$ cat src/rtl/lsu_pkg.sv
// lsu_pkg: shared FSM states, access-size encodings and opcodes for the load/store unit
package lsu_pkg;
  typedef enum logic [1:0] {IDLE, REQ, DONE} state_t;
  localparam logic [1:0] SZ_B = 2'b00;
  localparam logic [1:0] SZ_H = 2'b01;
  localparam logic [1:0] SZ_W = 2'b10;
  localparam logic [6:0] OP_LOAD  = 7'b0000011;
  localparam logic [6:0] OP_STORE = 7'b0100011;
endpackage

$ cat src/rtl/load_store_unit_if.sv
// load_store_unit_if: Wishbone-style classic-cycle data bus between the LSU and data memory
interface load_store_unit_if;
  logic        bus_cyc;
  logic        bus_stb;
  logic        bus_we;
  logic [31:0] bus_adr;
  logic [3:0]  bus_sel;
  logic [31:0] bus_dat_o;
  logic [31:0] bus_dat_i;
  logic        bus_ack;
  modport master (output bus_cyc, bus_stb, bus_we, bus_adr, bus_sel, bus_dat_o, input bus_dat_i, bus_ack);
  modport slave  (input bus_cyc, bus_stb, bus_we, bus_adr, bus_sel, bus_dat_o, output bus_dat_i, bus_ack);
endinterface

$ cat src/rtl/lsu_lane_align.sv
// lsu_lane_align: byte-lane enables, store replication, load shift/mask and legality check
module lsu_lane_align
  import lsu_pkg::*;
(
  input  logic [1:0]  off,
  input  logic [2:0]  funct3,
  input  logic        rd,
  input  logic        wr,
  input  logic [31:0] wdata,
  input  logic [31:0] dat_i,
  output logic [3:0]  sel,
  output logic [31:0] dat_o,
  output logic [31:0] rdata,
  output logic        legal
);
  logic [1:0]  sz;
  logic [31:0] shifted;
  assign sz      = funct3[1:0];
  assign sel     = sz == SZ_B ? 4'b0001 << off : sz == SZ_H ? 4'b0011 << {off[1], 1'b0} : 4'b1111;
  assign dat_o   = sz == SZ_B ? {4{wdata[7:0]}} : sz == SZ_H ? {2{wdata[15:0]}} : wdata;
  assign shifted = dat_i >> {off, 3'b000};
  assign rdata   = shifted & (sz == SZ_B ? 32'h0000_00FF : sz == SZ_H ? 32'h0000_FFFF : 32'hFFFF_FFFF);
  assign legal   = !(rd && wr) && sz != 2'b11 && !(wr && funct3[2]) &&
                   !(sz == SZ_H && off[0]) && !(sz == SZ_W && off != 2'b00);
endmodule

$ cat src/rtl/load_store_unit.sv
// load_store_unit: data-side bus initiator turning core load/store requests into classic bus cycles
module load_store_unit
  import lsu_pkg::*;
#(
  parameter int unsigned TIMEOUT_CYCLES = 255
) (
  input  logic        clk,
  input  logic        rst_n,
  input  logic        mem_read,
  input  logic        mem_write,
  input  logic [31:0] addr,
  input  logic [31:0] wdata,
  input  logic [2:0]  funct3,
  output logic        stall,
  output logic        done,
  output logic [31:0] read_data,
  output logic        misaligned,
  output logic        bus_err,
  load_store_unit_if.master bus
);
  state_t      state;
  logic [1:0]  off_q;
  logic [2:0]  f3_q;
  logic [31:0] cnt;
  logic [1:0]  lane_off;
  logic [2:0]  lane_f3;
  logic [3:0]  sel;
  logic [31:0] dat_o;
  logic [31:0] rdata;
  logic        legal;
  logic        req;
  logic        timeout;
  // outside IDLE the aligner works on the captured access, not the live inputs
  assign lane_off = state == IDLE ? addr[1:0] : off_q;
  assign lane_f3  = state == IDLE ? funct3 : f3_q;
  assign req      = mem_read | mem_write;
  assign timeout  = TIMEOUT_CYCLES != 0 && cnt == TIMEOUT_CYCLES - 1;
  assign stall    = (state == IDLE && req && legal) || state == REQ;
  lsu_lane_align u_align (
    .off    (lane_off),
    .funct3 (lane_f3),
    .rd     (mem_read),
    .wr     (mem_write),
    .wdata  (wdata),
    .dat_i  (bus.bus_dat_i),
    .sel    (sel),
    .dat_o  (dat_o),
    .rdata  (rdata),
    .legal  (legal)
  );
  always_ff @(posedge clk or negedge rst_n) begin
    if (!rst_n) begin
      state         <= IDLE;
      off_q         <= '0;
      f3_q          <= '0;
      cnt           <= '0;
      done          <= 1'b0;
      misaligned    <= 1'b0;
      bus_err       <= 1'b0;
      read_data     <= '0;
      bus.bus_cyc   <= 1'b0;
      bus.bus_stb   <= 1'b0;
      bus.bus_we    <= 1'b0;
      bus.bus_adr   <= '0;
      bus.bus_sel   <= '0;
      bus.bus_dat_o <= '0;
    end else begin
      done       <= 1'b0;
      misaligned <= 1'b0;
      bus_err    <= 1'b0;
      case (state)
        IDLE: begin
          if (req && legal) begin
            state         <= REQ;
            off_q         <= addr[1:0];
            f3_q          <= funct3;
            cnt           <= '0;
            bus.bus_cyc   <= 1'b1;
            bus.bus_stb   <= 1'b1;
            bus.bus_we    <= mem_write;
            bus.bus_adr   <= {addr[31:2], 2'b00};
            bus.bus_sel   <= sel;
            bus.bus_dat_o <= dat_o;
          end else begin
            misaligned <= req;
          end
        end
        REQ: begin
          cnt <= cnt + 1;
          // ack takes priority over a timeout expiring in the same cycle
          if (bus.bus_ack || timeout) begin
            state       <= DONE;
            done        <= 1'b1;
            bus_err     <= !bus.bus_ack;
            bus.bus_cyc <= 1'b0;
            bus.bus_stb <= 1'b0;
            read_data   <= !bus.bus_ack ? 32'd0 : bus.bus_we ? read_data : rdata;
          end
        end
        default: state <= IDLE;
      endcase
    end
  end
endmodule

$ cat src/flat_wrapper.sv
// flat-port wrapper written by rule: the top's interface ports become plain ports
module load_store_unit_flat import lsu_pkg::*;
#(
  parameter int unsigned TIMEOUT_CYCLES = 255
)
  (clk, rst_n, mem_read, mem_write, addr, wdata, funct3, stall, done, read_data, misaligned, bus_err, bus_bus_cyc, bus_bus_stb, bus_bus_we, bus_bus_adr, bus_bus_sel, bus_bus_dat_o, bus_bus_dat_i, bus_bus_ack);
  load_store_unit_if bus_i ();
  input  logic clk;
  input  logic rst_n;
  input  logic mem_read;
  input  logic mem_write;
  input  logic [31:0] addr;
  input  logic [31:0] wdata;
  input  logic [2:0] funct3;
  output logic stall;
  output logic done;
  output logic [31:0] read_data;
  output logic misaligned;
  output logic bus_err;
  output wire logic [$bits(bus_i.bus_cyc)-1:0] bus_bus_cyc;
  output wire logic [$bits(bus_i.bus_stb)-1:0] bus_bus_stb;
  output wire logic [$bits(bus_i.bus_we)-1:0] bus_bus_we;
  output wire logic [$bits(bus_i.bus_adr)-1:0] bus_bus_adr;
  output wire logic [$bits(bus_i.bus_sel)-1:0] bus_bus_sel;
  output wire logic [$bits(bus_i.bus_dat_o)-1:0] bus_bus_dat_o;
  input wire logic [$bits(bus_i.bus_dat_i)-1:0] bus_bus_dat_i;
  input wire logic [$bits(bus_i.bus_ack)-1:0] bus_bus_ack;
  assign bus_bus_cyc = bus_i.bus_cyc;
  assign bus_bus_stb = bus_i.bus_stb;
  assign bus_bus_we = bus_i.bus_we;
  assign bus_bus_adr = bus_i.bus_adr;
  assign bus_bus_sel = bus_i.bus_sel;
  assign bus_bus_dat_o = bus_i.bus_dat_o;
  assign bus_i.bus_dat_i = bus_bus_dat_i;
  assign bus_i.bus_ack = bus_bus_ack;
  load_store_unit #(.TIMEOUT_CYCLES(TIMEOUT_CYCLES)) u_core (.clk(clk), .rst_n(rst_n), .mem_read(mem_read), .mem_write(mem_write), .addr(addr), .wdata(wdata), .funct3(funct3), .stall(stall), .done(done), .read_data(read_data), .misaligned(misaligned), .bus_err(bus_err), .bus(bus_i));
endmodule
$ cat config.mk
export PLATFORM = ihp-sg13g2
export DESIGN_NAME = load_store_unit_flat
export DESIGN_NICKNAME = d
export VERILOG_FILES = /design/src/rtl/lsu_pkg.sv /design/src/rtl/load_store_unit_if.sv /design/src/rtl/lsu_lane_align.sv /design/src/rtl/load_store_unit.sv /design/src/flat_wrapper.sv
export SDC_FILE = /design/constraint.sdc
export NUM_CORES = 1
export LEC_CHECK = 0
export BUFFER_PORTS_ARGS = -buffer_cell sg13g2_buf_2
export CORE_ASPECT_RATIO = 1.1
export CORE_UTILIZATION = 54
export CTS_CLUSTER_SIZE = 8
export DETAILED_ROUTE_END_ITERATION = 6
export PLACE_DENSITY = 0.92
export RECOVER_POWER = 50
export REMOVE_ABC_BUFFERS = 1
export SLEW_MARGIN = 20
export SYNTH_ARGS = -nofsm -noshare
export SYNTH_HDL_FRONTEND = slang
export SYNTH_SLANG_ARGS = --single-unit
$ cat constraint.sdc
create_clock -name clk -period 1.6 [get_ports clk]
set_input_delay 0.24 -clock clk [delete_from_list [all_inputs] [get_ports clk]]
set_output_delay 0.24 -clock clk [all_outputs]
set_load 0.05 [all_outputs]
==> reports/metrics.yaml, run 1 <==
worstSkewPairLatency_ps: 370
clock_path_buffers: 3
clk_pin_slew_ps: 30
setup.worst_path.end_class: "flop"
vias: 6617
violations: "max-fanout violations, negative setup slack"
final_cell_count_no_fill: 1012
yosysSeqAreaShare_pct: 53.5
crit_start: "u_core.state[1]"
diodes: 0
rsz0062_at_grt: "yes"
whs_ps: 61.8
reg2reg_setup_slack_ps: -10
synth_top_area_share_pct: 53.5
crit_path_end: "u_core.cnt[20]"
register_area_um2: 6960
fanout_violations: 1
peakVddDrop_uv: 15400
start_util_pct: 55.6
antenna_found_initial: 0
synth_area_um2: 13000
hold_path.class: "input pin to flop"
grt_pass1_vias: 6459
gp_congestion: 0.605
grt_pass1_wl_mm: 46.5
fillerInstances: 902
io-pin-count: 211
setup_viol: 2
wl_metal3_mm: 13.8
setup_ws_ps: -14.7
syn2layout_area_growth_pct: 29.9
num_rows: 42
power_density_nw_per_um2: 992
design_area_um2: 16900
drcViolationCount: 0
wl_metal4_mm: 2.08
wl_mm: 31.2
worstPathArrival_ps: 1870
numCtsBuffers: 49
setup_tns_ps: -20.8
synth.avg_cell_area_um2: 19.5
status: "finished with violations"
synth_area_leaders: "dfrbpq_1, mux2_1, o21ai_1, nand2_1, mux4_1"
fin_nets: 1104
post_drt_wl_per_cell_um: 30.8
start_kind: "flop"
place_inst: 935
taps: 0
yosys_register_bits: 142
skew_ps: 11.6
synth_cell_types: 33
power_mw: 16.8
cp_max_fo: 5
ys.flop_type: "dfrbpq_1"
tightest_slew_ps: 341
die_h_um: 198
period_share_pct: 101
cts_max_level: 5
die-area_um2: 36200
ant_nets: 0
yosysWarningCount: 1
track_usage_pct: 11.2
cts_tree: "built"
die_w_um: 183
slew_viol_final: 0
maxCapViolations: 0
holdCritStartpoint: "addr[11]"
leakage_nw: 568
grt_overflow: 0
drive_gt1_share_pct: 24.9
viasPerCell: 6.54
rr_endpoint: "u_core.cnt[20]"
slew_headroom_pct: 86.4
core_um2: 23400
multi_input_area_um2: 5310
port_buffers: 208
drt_first_pass_iters: 5
timing.fmax_mhz: 619
path_class: "flop to flop"
r2r-start: "u_core.state[1]"
synth_cells: 668
wirelength_metal2_mm: 15.3
placed_cell_area_um2: 15200
grt_max_degree: 17
clock-root-buffer: "buf_8"
synth_area_leader_cell: "dfrbpq_1"
fin_crit_ps: 1610
reg2regPathDepth: 9
hpwl_mm: 23.1
drt_iter0_drc: 459
cts_sinks: 142
hold_viol: 0
crit_required_ps: 1850
==> per-layer routing <==
layer / vias to the layer above / global-route usage [%] / part of all wire (%)
Metal1: 3165 / - / -
Metal5: - / 0 / 0.035
Metal4: 2 / 0.235 / 6.7
Metal2: 3114 / 29.5 / 49
Metal3: 336 / 16.6 / 44
==> cells in the mapped netlist (2+ instances only) <==
master / number
dfrbpq_1: 142
mux2_1: 101
o21ai_1: 63
nand2_1: 57
inv_1: 30
a21oi_1: 24
buf_1: 23
and2_1: 21
nor2_1: 21
nand3_1: 20
a22oi_1: 17
nand2b_1: 17
nand4_1: 17
nor3_1: 15
a21o_1: 13
buf_2: 13
buf_8: 10
a221oi_1: 8
nor4_1: 8
mux4_1: 7
or3_1: 7
buf_4: 6
or2_1: 6
a21oi_2: 4
and4_1: 4
nand3b_1: 4
nor2b_1: 3
and3_1: 2
==> worst min-delay path by stage <==
| stage | end | slack, ps | cells past startpoint |
|---|---|---|---|
| global route | u_core.bus.bus_adr[17] | 9 | 2 |
| floorplan | u_core.f3_q[2] | 280 | 2 |
| CTS | u_core.bus.bus_adr[11] | 40 | 2 |
| detailed placement | u_core.bus.bus_dat_o[25] | 280 | 2 |
| finish | u_core.bus.bus_adr[11] | 60 | 2 |
| global placement | u_core.read_data[26] | 270 | 2 |
==> area by class of cell <==
class	count	share of cell area [%]
flip-flops and latches	142	41.2
multi-input cells	442	31.4
repair buffers	332	17.0
clock buffers	49	8.90
inverters	31	1.03
clock inverters	14	0.451
tie cells	2	0.0859
==> cells in the final DEF (no fill, tap or decap), types with 2 or more instances in the layout <==
master,instances
buf_2,178
buf_1,142
dfrbpq_1,141
mux2_1,100
o21ai_1,63
nand2_1,57
inv_1,44
buf_8,38
a21oi_1,23
and2_1,21
nor2_1,20
nand3_1,20
nand4_1,17
nand2b_1,17
a22oi_1,17
buf_16,16
nor3_1,15
a21o_1,13
a221oi_1,8
or3_1,7
mux4_1,7
buf_4,7
a21oi_2,5
nor4_1,5
or2_1,5
nand3b_1,4
and4_1,4
nor4_2,3
nor2b_1,3
and3_1,2
tielo,2
==> repair_timing <==
item	CTS	global route
pin swaps	3	8
hold buffers	0	0
gates cloned	0	0
setup endpoints to repair	18	56
gates resized for setup	6	10
setup buffers	2	12
==> per-stage QoR <==
step	util (%)	worst slack [ps]
floorplan	-	-1090
finish	72.2	-14.7
global route	72.2	-59.6
global placement	65.1	57.2
detailed placement	65.1	4.94
CTS	72.1	-26.2
==> cell families after synthesis <==
family          synth area share (%)
other cells                   0.0558
simple gates                    14.0
buf+inv                         6.01
mux                             16.1
compound gates                  10.1
xor+xnor                       0.223
flops                           53.5
==> flip-flops by register name, summed over array words and instances (netlist names) <==
register and cells:
u_core.done 1, u_core.bus.bus_sel 4, u_core.state 2, u_core.cnt 32, u_core.bus_err 1, u_core.misaligned 1
u_core.f3_q 3, u_core.off_q 2, u_core.bus.bus_dat_o 32, u_core.read_data 32, u_core.bus.bus_we 1, u_core.bus.bus_adr 30
u_core.bus.bus_cyc 1
==> where the power goes <==
part,total (mW),internal (mW),switching (mW)
Sequential,7.07,6.57,0.501
Combinational,5.41,1.86,3.55
Clock,4.29,2.99,1.30
Total,16.8,11.4,5.35
==> critical path, stage by stage, from the launching register on <==
cell	delay (ps)
dfrbpq_2	180
or2_2	170
buf_4	100
buf_1	80
mux2_1	150
nand2b_1	80
a221oi_1	230
buf_2	170
nand4_1	160
mux2_1	170
(Power assumes the default switching activity.)
==> run 2: changes to the inputs <==
Settings changed: CELL_PAD_IN_SITES_DETAIL_PLACEMENT from default to 2, CELL_PAD_IN_SITES_GLOBAL_PLACEMENT from default to 2, CORE_UTILIZATION 54 to 36, PLACE_DENSITY 0.92 to 0.91.
==> reports/metrics.yaml, run 2 (synthesized netlist as in run 1, its figures left out) <==
status: "finished with violations"
violations: "max-fanout violations, negative setup slack"
gp_congestion: 0.597  # -1.3%
die_w_um: 216  # +18%
grt_overflow: 0  # unchanged
maxCapViolations: 0  # unchanged
diodes: 0  # unchanged
leakage_nw: 1240  # +120%
power_density_nw_per_um2: 996  # +0.43%
reg_top3: "u_core.bus.bus_dat_o (32), u_core.cnt (32), u_core.read_data (32)"
tightest_slew_ps: 313  # -27.7 ps
hold_viol: 0  # unchanged
path_class: "flop to flop"
cp_max_fo: 6  # +1
cts_max_level: 5  # unchanged
drt_iter0_drc: 496  # +8.1%
crit_slowest_cell: "mux2_2"
numCtsBuffers: 49  # unchanged
syn2layout_area_growth_pct: 36.5
peakVddDrop_uv: 20100  # +30%
cts_sinks: 142  # unchanged
start_kind: "flop"
drive_gt1_share_pct: 30.7  # +5.8 points
setup.worst_path.end_class: "flop"
worstSkewPairLatency_ps: 380  # about the same
slew_headroom_pct: 87.5  # +1.1 points
clock-root-buffer: "buf_8"
drt_first_pass_iters: 5  # unchanged
path_delay_family: "buffers and inverters"
setup_tns_ps: -5860  # -5840 ps
worstPathArrival_ps: 2020  # +150 ps
setup_viol: 82  # +80
final_cell_mix: "buf_2, dfrbpq_1, buf_1"
power_mw: 17.7  # +5.5%
grt_max_degree: 17  # unchanged
hold_path.class: "input pin to flop"
period_share_pct: 112  # +11 points
grt_pass1_vias: 7299  # +13%
fin_crit_ps: 1790  # +174 ps
setup_ws_ps: -189  # -174 ps
path_buf_inv: 6  # +3
timing.fmax_mhz: 559  # -9.7%
fin_nets: 1132  # +2.5%
track_usage_pct: 10.6  # -0.60 points
die_h_um: 234  # +18%
port_buffers: 208  # unchanged
grt_pass1_wl_mm: 60.6  # +30%
antenna_found_initial: 0  # unchanged
num_rows: 52  # +24%
wl_mm: 45.3  # +45%
io-pin-count: 211  # unchanged
taps: 0  # unchanged
fanout_violations: 1  # unchanged
vias: 7157  # +8.2%
final_common_cell: "buf_2"
final_cell_count_no_fill: 1040  # +2.8%
clk_pin_slew_ps: 30  # about the same
clock_path_buffers: 3  # unchanged
post_drt_wl_per_cell_um: 43.6  # +41%
place_inst: 946  # +1.2%
skew_ps: 17.8  # +6.21 ps
slew_viol_final: 0  # unchanged
viasPerCell: 6.88  # +5.2%
cts_hold_buffers: 0  # unchanged
ant_nets: 0  # unchanged
die-area_um2: 50700  # +40%
cp_cell_sequence: "or2_2 > mux2_2 > o21ai_1 > buf_2 > buf_1 > nand3_1 > buf_2 > buf_8 > buf_16 > buf_1 > nand3_1 > o21ai_1"
crit_required_ps: 1830  # -20 ps
hpwl_mm: 28.4  # +23%
drcViolationCount: 0  # unchanged
max_stage_delay_ps: 220  # about the same
cts_tree: "built"
start_util_pct: 36.6  # -19 points
rsz0062_at_grt: "yes"
final_util_pct: 49.9  # -22 points
core_um2: 35600  # +52%
## run 2: through the flow
| stage | cell area, um^2 | worst slack, ps | hold slack, ps |
|---|---|---|---|
| final | 17800 | -189 | 56.0 |
| after global placement | 15300 | 70.9 | 271 |
| after floorplan | 12400 | -1090 | 279 |
| after global routing | 17800 | -243 | 18.6 |
| after detailed placement | 15300 | -99.8 | 281 |
| after CTS | 17100 | -90.4 | 20.9 |
## run 2: path summary, 6_finish.rpt
check | startpoint | depth (start not counted) | slack (ps) | end
setup / recovery | u_core.state[1] | 12 | -190 | u_core.cnt[17]
hold / removal | addr[8] | 2 | 60 | u_core.bus.bus_adr[8]
setup reg to reg | u_core.state[1] | 12 | -190 | u_core.cnt[17]
hold reg to reg | u_core.read_data[13] | 2 | 280 | u_core.read_data[13]
max in group asynchronous | rst_n | 4 | 540 | u_core.bus.bus_adr[23]
min in group asynchronous | rst_n | 1 | 260 | u_core.read_data[19]
## run 2: routing by layer
metal   routed length [um]  part of all wire [%]  GRT usage, %
Metal4                2460                   5.4         0.500
Metal3               18200                    40          15.4
Metal2               24600                    54          28.3
Metal5                  36                 0.079             0
## run 2: what timing repair did
action | 4_1_cts | 5_1_grt
pin swaps | 8 | 34
gates resized for setup | 20 | 78
setup buffers | 8 | 29
gates cloned | 0 | 0
endpoints found under the setup margin | 89 | 113
## run 2: area by class of cell
class	instances	area [um^2]
fillers	2167	17800
flip-flops and latches	142	6960
multi-input cells	442	5370
repair buffers	360	3650
clock buffers	49	1500
inverters	31	174
clock inverters	14	76.2
tie cells	2	14.5
## run 2: worst register-to-register path: stages, from the launching register on
cell and delay, ps:
dfrbpq_1 210, or2_2 180, mux2_2 220, o21ai_1 170, buf_2 140, buf_1 90, nand3_1 120, buf_2 120
buf_8 90, buf_16 80, buf_1 70, nand3_1 50, o21ai_1 110
## run 2: where the power goes
part	switching (mW)	internal, mW	total, mW
combinational	3.92	2.19	6.11
clock	1.46	2.99	4.45
sequential	0.562	6.57	7.13
==> run 3: changes to the inputs <==
--- a/config.mk
+++ b/config.mk
@@ -7,5 +7,5 @@
 export LEC_CHECK = 0
 export BUFFER_PORTS_ARGS = -buffer_cell sg13g2_buf_2
-export CELL_PAD_IN_SITES_DETAIL_PLACEMENT = 2
+export CELL_PAD_IN_SITES_DETAIL_PLACEMENT = 0
 export CELL_PAD_IN_SITES_GLOBAL_PLACEMENT = 2
 export CORE_ASPECT_RATIO = 1.1
==> constraint.sdc (replaced) <==
create_clock -name clk -period 1.6 [get_ports clk]
set_input_delay 0.32 -clock clk [delete_from_list [all_inputs] [get_ports clk]]
set_output_delay 0.32 -clock clk [all_outputs]
set_load 0.05 [all_outputs]
==> reports/metrics.yaml, run 3 (synthesized netlist as in run 1, its figures left out) <==
status: "finished with violations"
violations: "max-fanout violations, negative setup slack"
ant_nets: 0  # unchanged
netSwitchingPower_mw: 5.21  # -12%
port_buffers: 208  # unchanged
reg_top3: "u_core.bus.bus_dat_o (32), u_core.cnt (32), u_core.read_data (32)"
skew_ps: 9.95  # -7.87 ps
netSwitchingFraction_pct: 31.3  # -2.3 points
setup.worst_path.end_class: "output port"
cp_max_fo: 4  # -2
gp_congestion: 0.583  # -2.4%
grt_max_degree: 17  # unchanged
start_util_pct: 36.6  # unchanged
maxCapViolations: 0  # unchanged
timing.fmax_mhz: 616  # +10%
power_density_nw_per_um2: 980  # -1.7%
path_class: "flop to output port"
worstSkewPairLatency_ps: 370  # about the same
core_um2: 35600  # unchanged
drt_iter0_drc: 359  # -28%
wl_mm: 30.5  # -33%
track_usage_pct: 8.05  # -2.6 points
vias: 6154  # -14%
grt_pass1_wl_mm: 47.1  # -22%
final_cell_mix: "buf_2, buf_1, dfrbpq_1"
setup_viol: 1  # -99%
drive_gt1_share_pct: 25.1  # -5.5 points
fin_nets: 1118  # -1.2%
design_area_um2: 17000  # -4.2%
pwr-share-comb_pct: 32.2  # -2.4 points
antenna_found_initial: 0  # unchanged
numCtsBuffers: 49  # unchanged
peakVddDrop_uv: 11100  # -45%
final_cell_count_no_fill: 1026  # -1.3%
placed_cell_area_um2: 15400  # +0.18%
tightest_slew_ps: 290  # -22.7 ps
clk_pin_slew_ps: 20  # about the same
die_h_um: 234  # unchanged
hold_path.class: "input pin to flop"
dp_slack_ps: 34.9  # +135 ps
syn2layout_area_growth_pct: 30.8
clock-root-buffer: "buf_8"
reg2regPathDepth: 8  # -4
holdPathStages: 2  # unchanged
power_mw: 16.7  # -5.8%
start_kind: "flop"
io-pin-count: 211  # unchanged
p_clk_share_pct: 25.7  # +0.5 points
fanout_violations: 1  # unchanged
final_common_cell: "buf_2"
seqPwrFrac_pct: 42.1  # +1.8 points
fin_crit_ps: 1620  # -166 ps
hold_viol: 0  # unchanged
grt_pass1_vias: 6666  # -8.7%
slew_viol_final: 0  # unchanged
viasPerCell: 6.00  # -13%
die_w_um: 216  # unchanged
post_drt_wl_per_cell_um: 29.7  # -32%
period_share_pct: 101  # -10 points
cts_tree: "built"
hpwl_mm: 24.0  # -16%
num_rows: 52  # unchanged
slew_headroom_pct: 88.4  # +0.91 points
leakage_nw: 1270  # +2.4%
clock_path_buffers: 3  # unchanged
drt_first_pass_iters: 4  # -1
die-area_um2: 50700  # unchanged
taps: 0  # unchanged
rsz0062_at_grt: "yes"
crit_required_ps: 1280  # -550 ps
worstPathArrival_ps: 1300  # -720 ps
place_inst: 953  # +0.74%
drcViolationCount: 0  # unchanged
cts_max_level: 5  # unchanged
cts_hold_buffers: 0  # unchanged
final_util_pct: 47.8  # -2.1 points
diodes: 0  # unchanged
p_int_mw: 11.4  # -2.6%
setup_ws_ps: -23.2  # +166 ps
grt_overflow: 0  # unchanged
cts_sinks: 142  # unchanged
run 3: path summary, 6_finish.rpt:
path / startpoint / to / slack (ps)
min in group asynchronous: rst_n / u_core.cnt[18] / 320
min reg2reg: u_core.read_data[26] / u_core.read_data[26] / 280
max reg2reg: u_core.state[0] / u_core.read_data[0] / 80
max in group asynchronous: rst_n / u_core.bus.bus_adr[24] / 640
min: addr[6] / u_core.bus.bus_adr[6] / 140
max: u_core.state[0] / stall / -20
run 3: what timing repair did:
item | in CTS | in global routing
resized for setup | 10 | 12
setup endpoints to repair | 1 | 23
gates cloned | 0 | 0
pin swaps | 3 | 4
setup buffers | 5 | 5
run 3: worst max-delay path, cell delays in order (launching register included):
cell	delay [ps]
dfrbpq_1	170
or2_2	160
mux2_1	150
o21ai_1	120
buf_2	110
a21oi_2	90
inv_4	50
buf_8	90
run 3: layout make-up:
cell class                      count  area, um^2
Fill cell                        2081       18600
Sequential cell                   142        6960
Clock buffer                       49        1500
Timing Repair Buffer              346        2970
Clock inverter                     14        76.2
Tie cell                            2        14.5
Inverter                           31         174
Multi-Input combinational cell    442        5310
run 3: metal layers:
layer   GRT usage [%]  vias up  wire [um]
Metal5              0        -          0
Metal4              0        0        938
Metal3           13.9      117      14800
Metal2           18.9     2841      14800
Metal1              -     3196          -
run 3: power groups by stage:
stage                     logic (mW)  clock network (mW)  registers (mW)
after global routing            5.71                4.50            7.13
after global placement          5.38                   0            7.05
after detailed placement        5.43                   0            7.06
after floorplan                 1.76                   0            8.87
after CTS                       5.51                4.32            7.04
final                           5.37                4.27            7.02
run 3: through the flow:
stage	TNS [ps]	hold WS [ps]
final	-23.2	136
after floorplan	-110000	279
after global routing	-114	97.6
after detailed placement	0	276
after global placement	0	271
after CTS	-67.3	94.7
